===== src/rtl/neurex_gemm_seq_pkg.sv =====
// Shared types for the GEMM job sequencer: FSM state encoding and drain-length helper.
package neurex_pkg;

  typedef enum logic [2:0] {
    ST_IDLE,
    ST_STREAM,
    ST_DRAIN,
    ST_WB,
    ST_FIN,
    ST_ERR
  } seq_state_e;

  // Cycles for the last operand beat to ripple through the skewed array.
  function automatic int drain_cyc(input int sys_row, input int sys_col);
    return sys_row + sys_col - 1;
  endfunction

endpackage


===== src/rtl/neurex_gemm_seq_if.sv =====
// Job/control bus of the GEMM sequencer: job request, array beat strobes and tile writeback handshake.
interface neurex_gemm_seq_if #(
  parameter int DATA_WIDTH = 16,
  parameter int ADDR_WIDTH = 16
);
  logic                  start;
  logic                  abort;
  logic [DATA_WIDTH-1:0] num_in;
  logic [DATA_WIDTH-1:0] num_common;
  logic [DATA_WIDTH-1:0] num_out;
  logic [ADDR_WIDTH-1:0] base_in;
  logic [ADDR_WIDTH-1:0] base_w;
  logic [ADDR_WIDTH-1:0] base_out;
  logic                  array_ready;
  logic                  in_en;
  logic                  w_en;
  logic [ADDR_WIDTH-1:0] in_addr;
  logic [ADDR_WIDTH-1:0] w_addr;
  logic                  acc_clr;
  logic                  out_valid;
  logic                  out_ready;
  logic [ADDR_WIDTH-1:0] out_addr;
  logic                  busy;
  logic                  done;
  logic                  cfg_err;

  modport master (
    output start, abort, num_in, num_common, num_out, base_in, base_w, base_out,
    output array_ready, out_ready,
    input  in_en, w_en, in_addr, w_addr, acc_clr, out_valid, out_addr, busy, done, cfg_err
  );

  modport slave (
    input  start, abort, num_in, num_common, num_out, base_in, base_w, base_out,
    input  array_ready, out_ready,
    output in_en, w_en, in_addr, w_addr, acc_clr, out_valid, out_addr, busy, done, cfg_err
  );
endinterface


===== src/rtl/neurex_gemm_seq_nest_cnt.sv =====
// Three-level nested wrap counter (k innermost, then to, then ti) advanced by one inc pulse per beat.
module neurex_nest_cnt #(
  parameter int W = 16
) (
  input  logic         clk,
  input  logic         rstn,
  input  logic         clr_i,
  input  logic         inc_i,
  input  logic [W-1:0] k_max_i,
  input  logic [W-1:0] to_max_i,
  input  logic [W-1:0] ti_max_i,
  output logic         k_first_o,
  output logic         k_last_o,
  output logic         to_last_o,
  output logic         wrap_o
);
  logic [W-1:0] max_v [3];
  logic [2:0]   last;

  assign max_v[0] = k_max_i;
  assign max_v[1] = to_max_i;
  assign max_v[2] = ti_max_i;

  genvar gi;
  for (gi = 0; gi < 3; gi++) begin : g_lvl
    logic [W-1:0] cnt_q;
    logic         step;

    // A level steps only when every inner level is at its limit.
    if (gi == 0) begin : g_base
      assign step = inc_i;
    end else begin : g_carry
      assign step = inc_i & (&last[gi-1:0]);
    end

    assign last[gi] = (cnt_q == max_v[gi]);

    always_ff @(posedge clk or negedge rstn) begin
      if (!rstn)        cnt_q <= '0;
      else if (clr_i)   cnt_q <= '0;
      else if (step)    cnt_q <= last[gi] ? '0 : cnt_q + 1'b1;
    end
  end

  assign k_first_o = (g_lvl[0].cnt_q == '0);
  assign k_last_o  = last[0];
  assign to_last_o = last[1];
  assign wrap_o    = inc_i & (&last);
endmodule


===== src/rtl/neurex_gemm_seq.sv =====
// GEMM job sequencer: walks output tiles of a systolic array, streams operand addresses, drains, hands off tiles.
module neurex_gemm_seq
  import neurex_pkg::*;
#(
  parameter int SYS_ROW    = 4,
  parameter int SYS_COL    = 4,
  parameter int DATA_WIDTH = 16,
  parameter int ADDR_WIDTH = 16
) (
  input  logic               clk,
  input  logic               rstn,
  neurex_gemm_seq_if.slave   bus
);
  localparam int DRAIN_CYC = drain_cyc(SYS_ROW, SYS_COL);
  localparam int DCW       = $clog2(DRAIN_CYC + 1);

  seq_state_e            state_q, state_d;
  logic                  accept, bad_cfg, beat;
  logic                  k_first, k_last, to_last, wrap;
  logic [DATA_WIDTH-1:0] k_max_q, to_max_q, ti_max_q;
  logic [ADDR_WIDTH-1:0] nc_step_q, base_w_q, in_row_q, w_row_q;
  logic [ADDR_WIDTH-1:0] in_addr_q, w_addr_q, out_addr_q;
  logic [ADDR_WIDTH-1:0] in_row_nx, w_row_nx;
  logic [DCW-1:0]        dcnt_q;
  logic                  job_last_q, wrap_to_q, cfg_err_q;

  assign bad_cfg = (bus.num_in == '0) || (bus.num_common == '0) || (bus.num_out == '0)
                || ((bus.num_in  % DATA_WIDTH'(SYS_ROW)) != '0)
                || ((bus.num_out % DATA_WIDTH'(SYS_COL)) != '0);
  assign accept  = (state_q == ST_IDLE) && bus.start && !bus.abort;
  assign beat    = (state_q == ST_STREAM) && bus.array_ready;

  neurex_nest_cnt #(.W(DATA_WIDTH)) u_nest (
    .clk       (clk),
    .rstn      (rstn),
    .clr_i     (accept),
    .inc_i     (beat),
    .k_max_i   (k_max_q),
    .to_max_i  (to_max_q),
    .ti_max_i  (ti_max_q),
    .k_first_o (k_first),
    .k_last_o  (k_last),
    .to_last_o (to_last),
    .wrap_o    (wrap)
  );

  always_ff @(posedge clk or negedge rstn) begin
    if (!rstn) state_q <= ST_IDLE;
    else       state_q <= state_d;
  end

  always_comb begin
    state_d = state_q;
    unique case (state_q)
      ST_IDLE:   if (accept) state_d = bad_cfg ? ST_ERR : ST_STREAM;
      ST_STREAM: if (beat && k_last) state_d = ST_DRAIN;
      ST_DRAIN:  if (dcnt_q == DCW'(DRAIN_CYC - 1)) state_d = ST_WB;
      ST_WB:     if (bus.out_ready) state_d = job_last_q ? ST_FIN : ST_STREAM;
      ST_FIN:    state_d = ST_IDLE;
      ST_ERR:    state_d = ST_IDLE;
      default:   state_d = ST_IDLE;
    endcase
    if (bus.abort && (state_q != ST_IDLE)) state_d = ST_IDLE;
  end

  always_comb begin
    bus.in_en     = beat;
    bus.w_en      = beat;
    bus.acc_clr   = beat && k_first;
    bus.out_valid = (state_q == ST_WB);
    bus.busy      = (state_q != ST_IDLE);
    bus.done      = ((state_q == ST_FIN) || (state_q == ST_ERR)) && !bus.abort;
  end

  // Row bases for the next tile: a finished output-column sweep moves down one input tile row.
  assign in_row_nx = wrap_to_q ? in_row_q + nc_step_q : in_row_q;
  assign w_row_nx  = wrap_to_q ? base_w_q : w_row_q + nc_step_q;

  always_ff @(posedge clk or negedge rstn) begin
    if (!rstn) begin
      k_max_q    <= '0;
      to_max_q   <= '0;
      ti_max_q   <= '0;
      nc_step_q  <= '0;
      base_w_q   <= '0;
      in_row_q   <= '0;
      w_row_q    <= '0;
      in_addr_q  <= '0;
      w_addr_q   <= '0;
      out_addr_q <= '0;
      dcnt_q     <= '0;
      job_last_q <= 1'b0;
      wrap_to_q  <= 1'b0;
      cfg_err_q  <= 1'b0;
    end else begin
      dcnt_q <= (state_q == ST_DRAIN) ? dcnt_q + 1'b1 : '0;
      if (accept) begin
        cfg_err_q  <= bad_cfg;
        k_max_q    <= bus.num_common - DATA_WIDTH'(1);
        to_max_q   <= (bus.num_out / DATA_WIDTH'(SYS_COL)) - DATA_WIDTH'(1);
        ti_max_q   <= (bus.num_in / DATA_WIDTH'(SYS_ROW)) - DATA_WIDTH'(1);
        nc_step_q  <= ADDR_WIDTH'(bus.num_common);
        base_w_q   <= bus.base_w;
        in_row_q   <= bus.base_in;
        w_row_q    <= bus.base_w;
        in_addr_q  <= bus.base_in;
        w_addr_q   <= bus.base_w;
        out_addr_q <= bus.base_out;
        job_last_q <= 1'b0;
        wrap_to_q  <= 1'b0;
      end else if (beat) begin
        // The last k beat leaves addresses parked for the drain; tile position is remembered instead.
        if (k_last) begin
          job_last_q <= wrap;
          wrap_to_q  <= to_last;
        end else begin
          in_addr_q <= in_addr_q + 1'b1;
          w_addr_q  <= w_addr_q + 1'b1;
        end
      end else if ((state_q == ST_WB) && bus.out_ready && !job_last_q) begin
        in_row_q   <= in_row_nx;
        w_row_q    <= w_row_nx;
        in_addr_q  <= in_row_nx;
        w_addr_q   <= w_row_nx;
        out_addr_q <= out_addr_q + 1'b1;
      end
    end
  end

  assign bus.in_addr  = in_addr_q;
  assign bus.w_addr   = w_addr_q;
  assign bus.out_addr = out_addr_q;
  assign bus.cfg_err  = cfg_err_q;
endmodule


===== src/flat_wrapper.sv =====
// flat-port wrapper written by rule: the top's interface ports become plain ports
module neurex_gemm_seq_flat import neurex_pkg::*;
#(
  parameter int SYS_ROW    = 4,
  parameter int SYS_COL    = 4,
  parameter int DATA_WIDTH = 16,
  parameter int ADDR_WIDTH = 16
)
  (clk, rstn, bus_start, bus_abort, bus_num_in, bus_num_common, bus_num_out, bus_base_in, bus_base_w, bus_base_out, bus_array_ready, bus_out_ready, bus_in_en, bus_w_en, bus_in_addr, bus_w_addr, bus_acc_clr, bus_out_valid, bus_out_addr, bus_busy, bus_done, bus_cfg_err);
  neurex_gemm_seq_if #(.DATA_WIDTH(DATA_WIDTH), .ADDR_WIDTH(ADDR_WIDTH)) bus_i ();
  input  logic clk;
  input  logic rstn;
  input wire logic [$bits(bus_i.start)-1:0] bus_start;
  input wire logic [$bits(bus_i.abort)-1:0] bus_abort;
  input wire logic [$bits(bus_i.num_in)-1:0] bus_num_in;
  input wire logic [$bits(bus_i.num_common)-1:0] bus_num_common;
  input wire logic [$bits(bus_i.num_out)-1:0] bus_num_out;
  input wire logic [$bits(bus_i.base_in)-1:0] bus_base_in;
  input wire logic [$bits(bus_i.base_w)-1:0] bus_base_w;
  input wire logic [$bits(bus_i.base_out)-1:0] bus_base_out;
  input wire logic [$bits(bus_i.array_ready)-1:0] bus_array_ready;
  input wire logic [$bits(bus_i.out_ready)-1:0] bus_out_ready;
  output wire logic [$bits(bus_i.in_en)-1:0] bus_in_en;
  output wire logic [$bits(bus_i.w_en)-1:0] bus_w_en;
  output wire logic [$bits(bus_i.in_addr)-1:0] bus_in_addr;
  output wire logic [$bits(bus_i.w_addr)-1:0] bus_w_addr;
  output wire logic [$bits(bus_i.acc_clr)-1:0] bus_acc_clr;
  output wire logic [$bits(bus_i.out_valid)-1:0] bus_out_valid;
  output wire logic [$bits(bus_i.out_addr)-1:0] bus_out_addr;
  output wire logic [$bits(bus_i.busy)-1:0] bus_busy;
  output wire logic [$bits(bus_i.done)-1:0] bus_done;
  output wire logic [$bits(bus_i.cfg_err)-1:0] bus_cfg_err;
  assign bus_i.start = bus_start;
  assign bus_i.abort = bus_abort;
  assign bus_i.num_in = bus_num_in;
  assign bus_i.num_common = bus_num_common;
  assign bus_i.num_out = bus_num_out;
  assign bus_i.base_in = bus_base_in;
  assign bus_i.base_w = bus_base_w;
  assign bus_i.base_out = bus_base_out;
  assign bus_i.array_ready = bus_array_ready;
  assign bus_i.out_ready = bus_out_ready;
  assign bus_in_en = bus_i.in_en;
  assign bus_w_en = bus_i.w_en;
  assign bus_in_addr = bus_i.in_addr;
  assign bus_w_addr = bus_i.w_addr;
  assign bus_acc_clr = bus_i.acc_clr;
  assign bus_out_valid = bus_i.out_valid;
  assign bus_out_addr = bus_i.out_addr;
  assign bus_busy = bus_i.busy;
  assign bus_done = bus_i.done;
  assign bus_cfg_err = bus_i.cfg_err;
  neurex_gemm_seq #(.SYS_ROW(SYS_ROW), .SYS_COL(SYS_COL), .DATA_WIDTH(DATA_WIDTH), .ADDR_WIDTH(ADDR_WIDTH)) u_core (.clk(clk), .rstn(rstn), .bus(bus_i));
endmodule

===== config.mk =====
export PLATFORM = ihp-sg13g2
export DESIGN_NAME = neurex_gemm_seq_flat
export DESIGN_NICKNAME = d
export VERILOG_FILES = /design/src/rtl/neurex_gemm_seq_pkg.sv /design/src/rtl/neurex_gemm_seq_if.sv /design/src/rtl/neurex_gemm_seq_nest_cnt.sv /design/src/rtl/neurex_gemm_seq.sv /design/src/flat_wrapper.sv
export SDC_FILE = /design/constraint.sdc
export NUM_CORES = 1
export LEC_CHECK = 0
export ABC_CLOCK_PERIOD_IN_PS = 2460
export BUFFER_PORTS_ARGS = -buffer_cell sg13g2_buf_1
export CORE_UTILIZATION = 42
export CTS_BUF_LIST = sg13g2_buf_8
export CTS_CLUSTER_SIZE = 8
export DETAILED_ROUTE_END_ITERATION = 16
export SYNTH_ARGS = -nofsm -noshare
export SYNTH_HDL_FRONTEND = slang
export SYNTH_HIERARCHICAL = 1
export SYNTH_SLANG_ARGS = --single-unit
export TNS_END_PERCENT = 100

===== constraint.sdc =====
create_clock -name clk -period 2.46 [get_ports clk]
set_clock_uncertainty 0.15 [all_clocks]
set_input_delay 0.369 -clock clk [delete_from_list [all_inputs] [get_ports clk]]
set_output_delay 0.369 -clock clk [all_outputs]
set_load 0.03 [all_outputs]

After elaboration in Yosys (flattened, before gate mapping)
Index checks and enable logic that the tools add are counted.

Register bits after elaboration: 217. Bits of input ports: 102. Output and inout bits: 55. Word-level logic and storage cells: 125.

$add $sub $neg: 12. Eq/ne operators: 15. Multiplexer cells: 41. Bitwise logic cells: 3. Reductions and logical operators: 36.

Operators with widths (number): $mux 16 (26); $add 16x1->16 const B (6); $logic_not 16->1 (4); $eq 16x16->1 (3); $add 16x16->16 (2); $reduce_bool 16->1 (2); $sub 14x1->15 const B (2); $mux 3 (8); $sub 16x1->16 const B (1); $pmux 3 s4 (1); $reduce_bool 2->1 (5); $eq 3x3->1 const B (3); $logic_and 1x1->1 (9); $ne 3x2->1 const B (3); $reduce_and 2->1 (4); $eq 3x2->1 const B (2); $mux 1 (6); $reduce_bool 3->1 (2); $logic_or 1x1->1 (5); $reduce_and 4->1 (1); $add 3x1->3 const B (1); $and 1x1->1 (3); $eq 3x1->1 const B (1); $logic_not 3->1 (1); other kinds (5) (6).

Depth between registers and ports, before layout
Gate-level depths: netlist of run 1.

Depth in word-level cells: 9. Gate-level depth with buffers: 17. Depth with buffers taken out: 10.

Cells and area by module
Netlist of run 1, hierarchy kept.

By module, submodules not included: neurex_gemm_seq (instances 1, cells each 1286, area each 19204.3 um2, sequential area each 8181.1 um2); neurex_nest_cnt (instances 1, cells each 402, area each 6228.6 um2, sequential area each 2351.5 um2).

Worst setup path after synthesis of run 1
Ideal clock, no wire load.

Path kind: reg2reg. Start point: register u_core.state_q[2]. End point: register u_core.u_nest.g_lvl[0].cnt_q[13]. Setup time: 0.121 ns. Arrival: 2.240 ns. Data required time: 2.189 ns. Setup slack: -0.052 ns. Stages on the path, launching flop included: 18. Buffers on the path: 7. Clock period less this slack: 2.512 ns. Cells stage by stage: dfrbpq_1 -> buf_8 -> nor2_1 -> nand2_1 -> or3_1 -> buf_2 -> inv_1 -> buf_1 -> buf_1 -> buf_1 -> buf_1 -> o21ai_1 -> nor4_2 -> and2_1 -> buf_2 -> nand4_1 -> xor2_1 -> nor2_1.

Longest elaborated chain between the ends: 4. Elaborated cells between the ends (all ways): 7. Those cells by class: 1 x eq/ne; 1 x mux; 5 x reduce/logical.

RTL lines: start: declaration (RTL line neurex_gemm_seq.sv:17) `seq_state_e state_q, state_d;`; start signal: assignment (RTL line neurex_gemm_seq.sv:49) `else state_q <= state_d;`; $logic_not 3->1 (*) (RTL line neurex_gemm_seq.sv:30) `assign accept = (state_q == ST_IDLE) && bus.start && !bus.abort;`; $logic_and 1x1->1 (*) (2 in series) (RTL line neurex_gemm_seq.sv:30); via u_core.accept (RTL line neurex_gemm_seq.sv:18) `logic accept, bad_cfg, beat;`; $mux 16 or $reduce_bool 2->1 (tied branches); end signal: assignment (RTL line neurex_gemm_seq_nest_cnt.sv:41) `else if (step) cnt_q <= last[gi] ? '0 : cnt_q + 1'b1;`; end: declaration (RTL line neurex_gemm_seq_nest_cnt.sv:26) `logic [W-1:0] cnt_q;`.

The timed path passes the listed nets; every way through them passes the cells marked *. A chain may end at the register's enable or synchronous reset.

Worst setup path in the final report of run 1
Start point: register u_core.nc_step_q[1]. End point: register u_core.in_addr_q[15], in the netlist u_core/bus.in_addr[15].

Longest elaborated chain between the ends: 5.

RTL lines: start: declaration (RTL line neurex_gemm_seq.sv:21) `logic [ADDR_WIDTH-1:0] nc_step_q, base_w_q, in_row_q, w_row_q;`; start signal: assignment (RTL line neurex_gemm_seq.sv:102) `nc_step_q <= ADDR_WIDTH'(bus.num_common);`; $add 16x16->16 (RTL line neurex_gemm_seq.sv:76) `assign in_row_nx = wrap_to_q ? in_row_q + nc_step_q : in_row_q;`; $mux 16 (RTL line neurex_gemm_seq.sv:76); $mux 16 (RTL line neurex_gemm_seq.sv:120) `end else if ((state_q == ST_WB) && bus.out_ready && !job_last_q) begin`; $mux 16 (RTL line neurex_gemm_seq.sv:111) `end else if (beat) begin`; $mux 16 (RTL line neurex_gemm_seq.sv:97) `if (accept) begin`; end signal: assignment (RTL line neurex_gemm_seq.sv:106) `in_addr_q <= bus.base_in;`; end signal: assignment (RTL line neurex_gemm_seq.sv:117) `in_addr_q <= in_addr_q + 1'b1;`; end signal: assignment (RTL line neurex_gemm_seq.sv:123) `in_addr_q <= in_row_nx;`; end: declaration (RTL line neurex_gemm_seq.sv:22) `logic [ADDR_WIDTH-1:0] in_addr_q, w_addr_q, out_addr_q;`.

Every way passes these cells. The select of a mux whose other input is x is not followed.

==> flow_summary.ini, run 1 <==
[yosys]
synth_ff_type = dfrbpq_1
synth_cell_type_count = 38
synth_area_leader_cell = dfrbpq_1
synth_top_cell_area_share = 0.414
ys_ff_latch = 215
syn_avg_cell_area_sq_um = 15.1
syn_nets = 1790
seq_area_frac_synth = 0.414
synth_area_leaders = dfrbpq_1 41%, o21ai_1 7.7%, xnor2_1 7.4%
synth.yosys.warnings = 5
synth.top_cells.by_count = 215 x dfrbpq_1, 215 x o21ai_1, 197 x nand2_1, 129 x xnor2_1, 122 x nor2_1
syn_inst = 1688
syn-cell-area_sq_mm = 0.0254

[global_route]
overflow = 0
grt_max_degree = 9
grt_pass1_wl_microns = 83100
antenna_found_initial = 0
grt_usage = 0.0866
grt_pass1_vias = 12339

[detailed_routing]
wl_per_cell_microns = 28.4
drc = 0
dr_wl_metal3_microns = 24600
finalWirelength_microns = 54000
ant_nets = 0
vias = 12408
metal2Wirelength_microns = 27800
drtIter0Drc = 680
vias_per_cell = 6.51
firstDrtPassIters = 5
route.metal4.wl_microns = 1650

[setup_path]
crit_chain = buf_1 > nor2_1 > or3_1 > a221oi_1 > o21ai_1 > a221oi_1 > nor4_2 > a21oi_2 > mux2_1 > and4_1 > nor3_2
critPathCaptureType = register
worstPathRequired_ps = 2460
worstSetupStartpoint = u_core/nc_step_q[1]$_DFFE_PN0P_
critPathKind = reg2reg
slowest_stage = dfrbpq_1
cp-endpoint = u_core/bus.in_addr[15]$_DFFE_PN0P_
r2r-end = u_core/bus.in_addr[15]$_DFFE_PN0P_
crit_top_cell = a221oi_1
cp_max_fo = 7
reg2regPathDepth = 11
r2r_start = u_core/nc_step_q[1]$_DFFE_PN0P_
rrSetupSlack_ps = 180
arrival_ps = 2270
worstSetupStartpointType = register
slowest_delay_ps = 290

[final_layout]
layout-drive-gt1-share = 0.0420
area_growth_pct = 7.06
utilization = 0.458
multi_input_area_sq_mm = 0.0131
n_fill_cell = 3624
regArea_sq_mm = 0.0105
final_nets = 2008
diodes = 0

[sta]
max_freq_mhz = 439
setup_tns_ps = 0
rsz0062_at_grt = false
drv_fanout = 0
relSlewSlack = 0.872
min_period_ps = 2280
drv_slew = 0
finalSetupViolCount = 0
worstMarginPinSlew_ps = 322
post-route-period-util = 0.925
finalHoldViolCount = 0
setup_ws_ps = 185

[status]
status = complete, no violations

[floorplanning]
die_w_microns = 281
die_area_sq_mm = 0.0790
rows = 64
ios = 157
start_util = 0.428
core_sq_mm = 0.0595
die_h_microns = 281
taps = 0

[clocking]
clock-sinks = 215
postCtsSetupBuffers = 0
holdBufCountCts = 0
clock_latency_ps = 280
cts_resized = 0
cts_made_buffers = 32
htreeDepth = 2
clk_pin_slew_ps = 40
cts_max_path_buffers = 3
cts_tree = built
clockRootBuffer = buf_8

[place]
place_ws_ps = -143
routabilityCongestion = 0.528
dp_hpwl_microns = 43200
portBuffers = 156

[power]
irDropWorstVdd_mv = 7.33
power_density_mw_per_mm2 = 531
p_leak_uw = 2.13

[min_path]
hold_path_class = in2reg
whs_path_depth = 3

[flow_run]
drv_cap = 0
[cell usage in the layout (no fill, tap or decap), types with 38 or more instances in the layout]
cell type  count
a21oi_1       99
buf_1        312
dfrbpq_1     215
inv_1         72
mux2_1        38
nand2_1      196
nand3_1       47
nor2_1       122
o21ai_1      215
xnor2_1      129
xor2_1        72
[state kept, by name, indices dropped and copies added, names as in the netlist, 15 cells and up]
name / cells
u_core/bus.out_addr: 16
u_core/nc_step_q: 16
u_core/bus.w_addr: 16
u_core/base_w_q: 16
u_core/bus.in_addr: 16
u_core/in_row_q: 16
u_core/to_max_q: 15
u_core/ti_max_q: 15
u_core/u_nest/g_lvl.cnt_q: 48
u_core/k_max_q: 16
u_core/w_row_q: 16
[cell families after synthesis]
group / share of synthesized area
AND/OR/NAND/NOR: 0.222
multiplexers: 0.0271
flip-flops: 0.414
AO/OA/AOI/OAI: 0.150
XOR/XNOR: 0.115
buffers and inverters: 0.0719
[metrics by stage]
step                      power (uW)  area [sq um]  hold WS [ps]  std cells
final                          14400         27200          96.9       1906
after global routing           15200         27200          59.1       1906
after CTS                      14400         27200          66.4       1902
after detailed placement       12500         26400           136       1868
after global placement         12400         26400           130       1868
after floorplan                11200         25400           118       1688
[power by group]
part           switching, uW  internal [uW]
Clock                    902            991
Sequential               930           6490
Combinational           2930           2200
Total                   4760           9680
[layout make-up]
| type | count | area share |
|---|---|---|
| clock buffers | 33 | 0.0286 |
| clock inverters | 1 | 0.000200 |
| inverters | 71 | 0.0142 |
| multi-input cells | 1255 | 0.480 |
| flip-flops and latches | 215 | 0.387 |
| repair buffers | 331 | 0.0900 |
[routing by layer]
layer,vias up,global-route usage,share of wire
Metal2,5777,0.213,0.52
Metal5,-,0,0
Metal3,275,0.141,0.45
Metal4,0,0,0.031
Metal1,6356,-,-
[worst max-delay path, delay by kind of cell, from the launching register on]
family / cells / cell delay (ps)
flip-flops: 1 / 290
multiplexers: 1 / 200
buffers and inverters: 1 / 150
AO/OA/AOI/OAI: 4 / 750
AND/OR/NAND/NOR: 5 / 600
[worst min-delay path by stage]
stage	start	to	slack [ps]
after floorplan	u_core/dcnt_q[0]$_DFF_PN0_	u_core/dcnt_q[0]$_DFF_PN0_	120
after global placement	u_core/ti_max_q[13]$_DFFE_PN0P_	u_core/ti_max_q[13]$_DFFE_PN0P_	130
after detailed placement	u_core/dcnt_q[0]$_DFF_PN0_	u_core/dcnt_q[0]$_DFF_PN0_	140
after CTS	bus_base_out[12]	u_core/bus.out_addr[12]$_DFFE_PN0P_	70
after global routing	bus_base_out[13]	u_core/bus.out_addr[13]$_DFFE_PN0P_	60
final	bus_base_out[13]	u_core/bus.out_addr[13]$_DFFE_PN0P_	100
Note: power is estimated with default switching activity, not from simulation.
==> inputs of run 2 (changes only) <==
==> constraint.sdc (replaced) <==
create_clock -name clk -period 2.46 [get_ports clk]
set_clock_uncertainty 0.15 [all_clocks]
set_input_delay 0.369 -clock clk [delete_from_list [all_inputs] [get_ports clk]]
set_output_delay 0.369 -clock clk [all_outputs]
set_load 0.02 [all_outputs]
==> flow_summary.ini, run 2 (synthesized netlist as in run 1, its figures left out) <==
[status]
status = complete, no violations

[clocking]
postCtsSetupBuffers = 0
cts_made_buffers = 32
cts_tree = built
holdBufCountCts = 0
cts_resized = 0
htreeDepth = 2
clk_pin_slew_ps = 40
clockRootBuffer = buf_8
clock-sinks = 215
clock_latency_ps = 280
cts_max_path_buffers = 3

[global_route]
grt_pass1_wl_microns = 83800
grt_pass1_vias = 12537
grt_usage = 0.0872
overflow = 0
antenna_found_initial = 0
grt_max_degree = 9

[final_layout]
layout_common_cells = 318 x buf_1, 215 x o21ai_1, 215 x dfrbpq_1
n_fill_cell = 3610
final_common_cell = buf_1
final_nets = 2006
diodes = 0
layout-drive-gt1-share = 0.0373
largest_register_ffs = 48
top_register = u_core/u_nest/g_lvl.cnt_q
area_growth_pct = 6.93

[floorplanning]
rows = 64
die_w_microns = 281
die_h_microns = 281
taps = 0
ios = 157
start_util = 0.428
core_sq_mm = 0.0595
die_area_sq_mm = 0.0790

[detailed_routing]
metal2Wirelength_microns = 27700
vias = 12313
ant_nets = 0
drtIter0Drc = 731
drc = 0
wl_per_cell_microns = 28.3
finalWirelength_microns = 53800
vias_per_cell = 6.47
route.metal4.wl_microns = 1470
dr_wl_metal3_microns = 24600
firstDrtPassIters = 5

[power]
p_int_uw = 9660
p_switching_uw = 4630
clockPowerShare = 0.132
seqPwrFrac = 0.519
p_sw_frac = 0.324
p_total_uw = 14300
combPwrFrac = 0.349
power_density_mw_per_mm2 = 526
p_leak_uw = 2.13
irDropWorstVdd_mv = 13.6

[sta]
worstMarginPinSlew_ps = 382
setup_ws_ps = 202
relSlewSlack = 0.848
max_freq_mhz = 443
min_period_ps = 2260
post-route-period-util = 0.918
setup_tns_ps = 0
finalSetupViolCount = 0
rsz0062_at_grt = false
finalHoldViolCount = 0
drv_fanout = 0
drv_slew = 0

[setup_path]
critPathCaptureType = register
critPathKind = reg2reg
worstSetupStartpointType = register
arrival_ps = 2260
cp_max_fo = 8
worstPathRequired_ps = 2460
rrSetupSlack_ps = 200

[min_path]
hold_path_class = in2reg

[place]
routabilityCongestion = 0.528
portBuffers = 156
place_ws_ps = -51.9
dp_hpwl_microns = 42900

[flow_run]
drv_cap = 0
-- run 2: changes by cell type in the layout (fill, tap and decap cells not counted) --
| cell | previous run | this run |
|---|---|---|
| buf_1 | 312 | 318 |
| buf_2 | 18 | 10 |
| nand2_1 | 196 | 197 |
| nand2_2 | 2 | 1 |
-- run 2: through the flow --
step           instance area, sq um  hold slack (ps)   util  instances
2_1_floorplan                 25400              118      -       1688
3_3_place_gp                  26400              132  0.444       1870
3_5_place_dp                  26400              136  0.444       1870
4_1_cts                       27200             67.1  0.457       1904
5_1_grt                       27200             60.9  0.457       1904
6_report                      27200             95.9  0.457       1904
-- run 2: area by class of cell --
cell class	count	area [sq um]	share of cell area
multi-input cells	1255	13100	0.481
inverters	71	386	0.0142
repair buffers	329	2420	0.0891
clock buffers	33	778	0.0286
clock inverters	1	5.44	0.000200
flip-flops and latches	215	10500	0.387
-- run 2: path summary, 6_finish.rpt --
kind                                                       end                             from  cells after the start
setup / recovery            u_core/bus.in_addr[15]$_DFFE_PN0P_  u_core/nc_step_q[1]$_DFFE_PN0P_                     11
hold / removal             u_core/bus.out_addr[12]$_DFFE_PN0P_                 bus_base_out[12]                      3
setup reg to reg            u_core/bus.in_addr[15]$_DFFE_PN0P_  u_core/nc_step_q[1]$_DFFE_PN0P_                     11
hold reg to reg                 u_core/k_max_q[11]$_DFFE_PN0P_   u_core/k_max_q[11]$_DFFE_PN0P_                      2
max in group asynchronous      u_core/nc_step_q[1]$_DFFE_PN0P_                             rstn                      4
min in group asynchronous   u_core/bus.out_addr[4]$_DFFE_PN0P_                             rstn                      1
-- run 2: power by group through the flow --
stage / logic (uW) / registers (uW) / clock network [uW]
global placement: 4840 / 7430 / 0
finish: 4980 / 7420 / 1890
CTS: 4970 / 7430 / 1900
floorplan: 3860 / 7190 / 0
global route: 5530 / 7550 / 2030
detailed placement: 4930 / 7460 / 0
-- run 2: critical path: stages, from the launching register on --
cell and delay [ps]:
dfrbpq_1 290, buf_1 150, a22oi_1 80, or3_1 200
a221oi_1 250, o21ai_1 210, a221oi_1 200, nor4_2 100
a21oi_2 120, mux2_1 210, and4_1 120, nor3_2 80
-- run 2: routing by layer --
| layer | global-route usage | part of all wire |
|---|---|---|
| Metal5 | 0 | 0.00043 |
| Metal4 | 0.000324 | 0.027 |
| Metal3 | 0.142 | 0.46 |
| Metal2 | 0.214 | 0.51 |
==> inputs of run 3 (changes only) <==
--- a/config.mk
+++ b/config.mk
@@ -11,6 +11,7 @@
 export CTS_BUF_LIST = sg13g2_buf_8
 export CTS_CLUSTER_SIZE = 8
 export DETAILED_ROUTE_END_ITERATION = 16
+export RECOVER_POWER = 25
 export SYNTH_ARGS = -nofsm -noshare
 export SYNTH_HDL_FRONTEND = slang
 export SYNTH_HIERARCHICAL = 1
==> flow_summary.ini, run 3 (synthesized netlist as in run 1, its figures left out) <==
[detailed_routing]
wl_per_cell_microns = 28.3
route.metal4.wl_microns = 1300
vias_per_cell = 6.46
drc = 0
drtIter0Drc = 713
vias = 12307
metal2Wirelength_microns = 27900
ant_nets = 0
firstDrtPassIters = 5
dr_wl_metal3_microns = 24600
finalWirelength_microns = 53800

[power]
irDropWorstVdd_mv = 12.9
p_leak_uw = 2.13
power_density_mw_per_mm2 = 526
p_switching_uw = 4630
p_sw_frac = 0.324
p_total_uw = 14300
p_int_uw = 9660
combPwrFrac = 0.349
clockPowerShare = 0.132
seqPwrFrac = 0.519

[floorplanning]
core_sq_mm = 0.0595
die_w_microns = 281
rows = 64
die_h_microns = 281
taps = 0
ios = 157
die_area_sq_mm = 0.0790
start_util = 0.428

[setup_path]
crit_family = compound AO/OA/AOI/OAI gates
slowest_stage = dfrbpq_1
critical_path_buf_inv_count = 1
worstPathRequired_ps = 2460
arrival_ps = 2260
rrSetupSlack_ps = 200
critPathKind = reg2reg
crit_top_cell = a221oi_1
r2r_start = u_core/nc_step_q[1]$_DFFE_PN0P_
slowest_delay_ps = 290
cp_max_fo = 8
crit_chain = buf_1 > a22oi_1 > or3_1 > a221oi_1 > o21ai_1 > a221oi_1 > nor4_2 > a21oi_2 > mux2_1 > and4_1 > nor3_2
path_depth = 11
reg2regPathDepth = 11
worstSetupStartpointType = register
critPathCaptureType = register
r2r-end = u_core/bus.in_addr[15]$_DFFE_PN0P_

[final_layout]
final_nets = 2006
top_register = u_core/u_nest/g_lvl.cnt_q
final_cell_area_sq_mm = 0.0272
largest_register_ffs = 48
area_growth_pct = 6.90
layout_common_cells = 323 x buf_1, 215 x o21ai_1, 215 x dfrbpq_1
final_common_cell = buf_1
diodes = 0
layout-drive-gt1-share = 0.0347

[clocking]
holdBufCountCts = 0
cts_made_buffers = 32
cts_max_path_buffers = 3
clockRootBuffer = buf_8
clock-sinks = 215
cts_resized = 0
clock_latency_ps = 280
postCtsSetupBuffers = 0
clk_pin_slew_ps = 40
cts_tree = built
htreeDepth = 2

[sta]
finalHoldViolCount = 0
drv_fanout = 0
setup_tns_ps = 0
rsz0062_at_grt = false
setup_ws_ps = 204
min_period_ps = 2260
post-route-period-util = 0.917
max_freq_mhz = 443
worstMarginPinSlew_ps = 382
drv_slew = 0
finalSetupViolCount = 0
relSlewSlack = 0.848

[place]
portBuffers = 156
placed_area_sq_mm = 0.0264
routabilityCongestion = 0.528
place_ws_ps = -51.9
dp_hpwl_microns = 42900

[global_route]
overflow = 0
grt_usage = 0.0872
grt_max_degree = 9
antenna_found_initial = 0
grt_pass1_wl_microns = 83800
grt_pass1_vias = 12537

[min_path]
whs_path_depth = 3
hp-start = bus_base_out[12]
hold_path_class = in2reg
holdPathEnd = u_core/bus.out_addr[12]$_DFFE_PN0P_

[status]
status = complete, no violations

[flow_run]
drv_cap = 0
## run 3: changes by cell type in the layout (fill, tap and decap cells not counted)
cell | before | now
buf_1 | 318 | 323
buf_2 | 10 | 5
## run 3: per-layer routing
metal | vias to the layer above | share of wire | GRT usage
Metal2 | 5680 | 0.52 | 0.214
Metal5 | - | 0.00043 | 0
Metal3 | 275 | 0.46 | 0.142
Metal1 | 6350 | - | -
Metal4 | 2 | 0.024 | 0.000324
## run 3: final cells by class
cell class,instances,area [sq um]
Clock buffer,33,778
Clock inverter,1,5.44
Fill cell,3612,32300
Inverter,71,386
Multi-Input combinational cell,1255,13100
Sequential cell,215,10500
Timing Repair Buffer,329,2410
## run 3: worst max path at each step
stage,from,to,slack [ps]
floorplan,u_core/state_q[2]$_DFFE_PN0P_,u_core/u_nest/g_lvl[0].cnt_q[13]$_DFFE_PN0P_,4
global placement,bus_num_out[2],u_core/state_q[2]$_DFFE_PN0P_,40
detailed placement,bus_num_in[3],u_core/state_q[2]$_DFFE_PN0P_,-50
CTS,u_core/nc_step_q[0]$_DFFE_PN0P_,u_core/bus.in_addr[15]$_DFFE_PN0P_,230
global route,bus_num_in[3],u_core/state_q[2]$_DFFE_PN0P_,70
finish,u_core/nc_step_q[1]$_DFFE_PN0P_,u_core/bus.in_addr[15]$_DFFE_PN0P_,200
## run 3: worst reg2reg max path, stage delays in order, from the launching register on
cell	delay [ps]
dfrbpq_1	290
buf_1	150
a22oi_1	80
or3_1	200
a221oi_1	250
o21ai_1	200
a221oi_1	200
nor4_2	100
a21oi_2	120
mux2_1	210
and4_1	120
nor3_2	80
## run 3: stage by stage
step	instances	utilization	hold WS, ps
detailed placement	1870	0.444	136
global route	1904	0.457	60.9
global placement	1870	0.444	132
floorplan	1688	-	118
finish	1904	0.457	95.3
CTS	1904	0.457	67.1
## run 3: power groups by stage
stage	Combinational, uW	Clock [uW]	Sequential (uW)
2_1_floorplan	3860	0	7190
3_3_place_gp	4840	0	7430
3_5_place_dp	4930	0	7460
4_1_cts	4970	1900	7430
5_1_grt	5520	2030	7550
6_report	4980	1890	7430
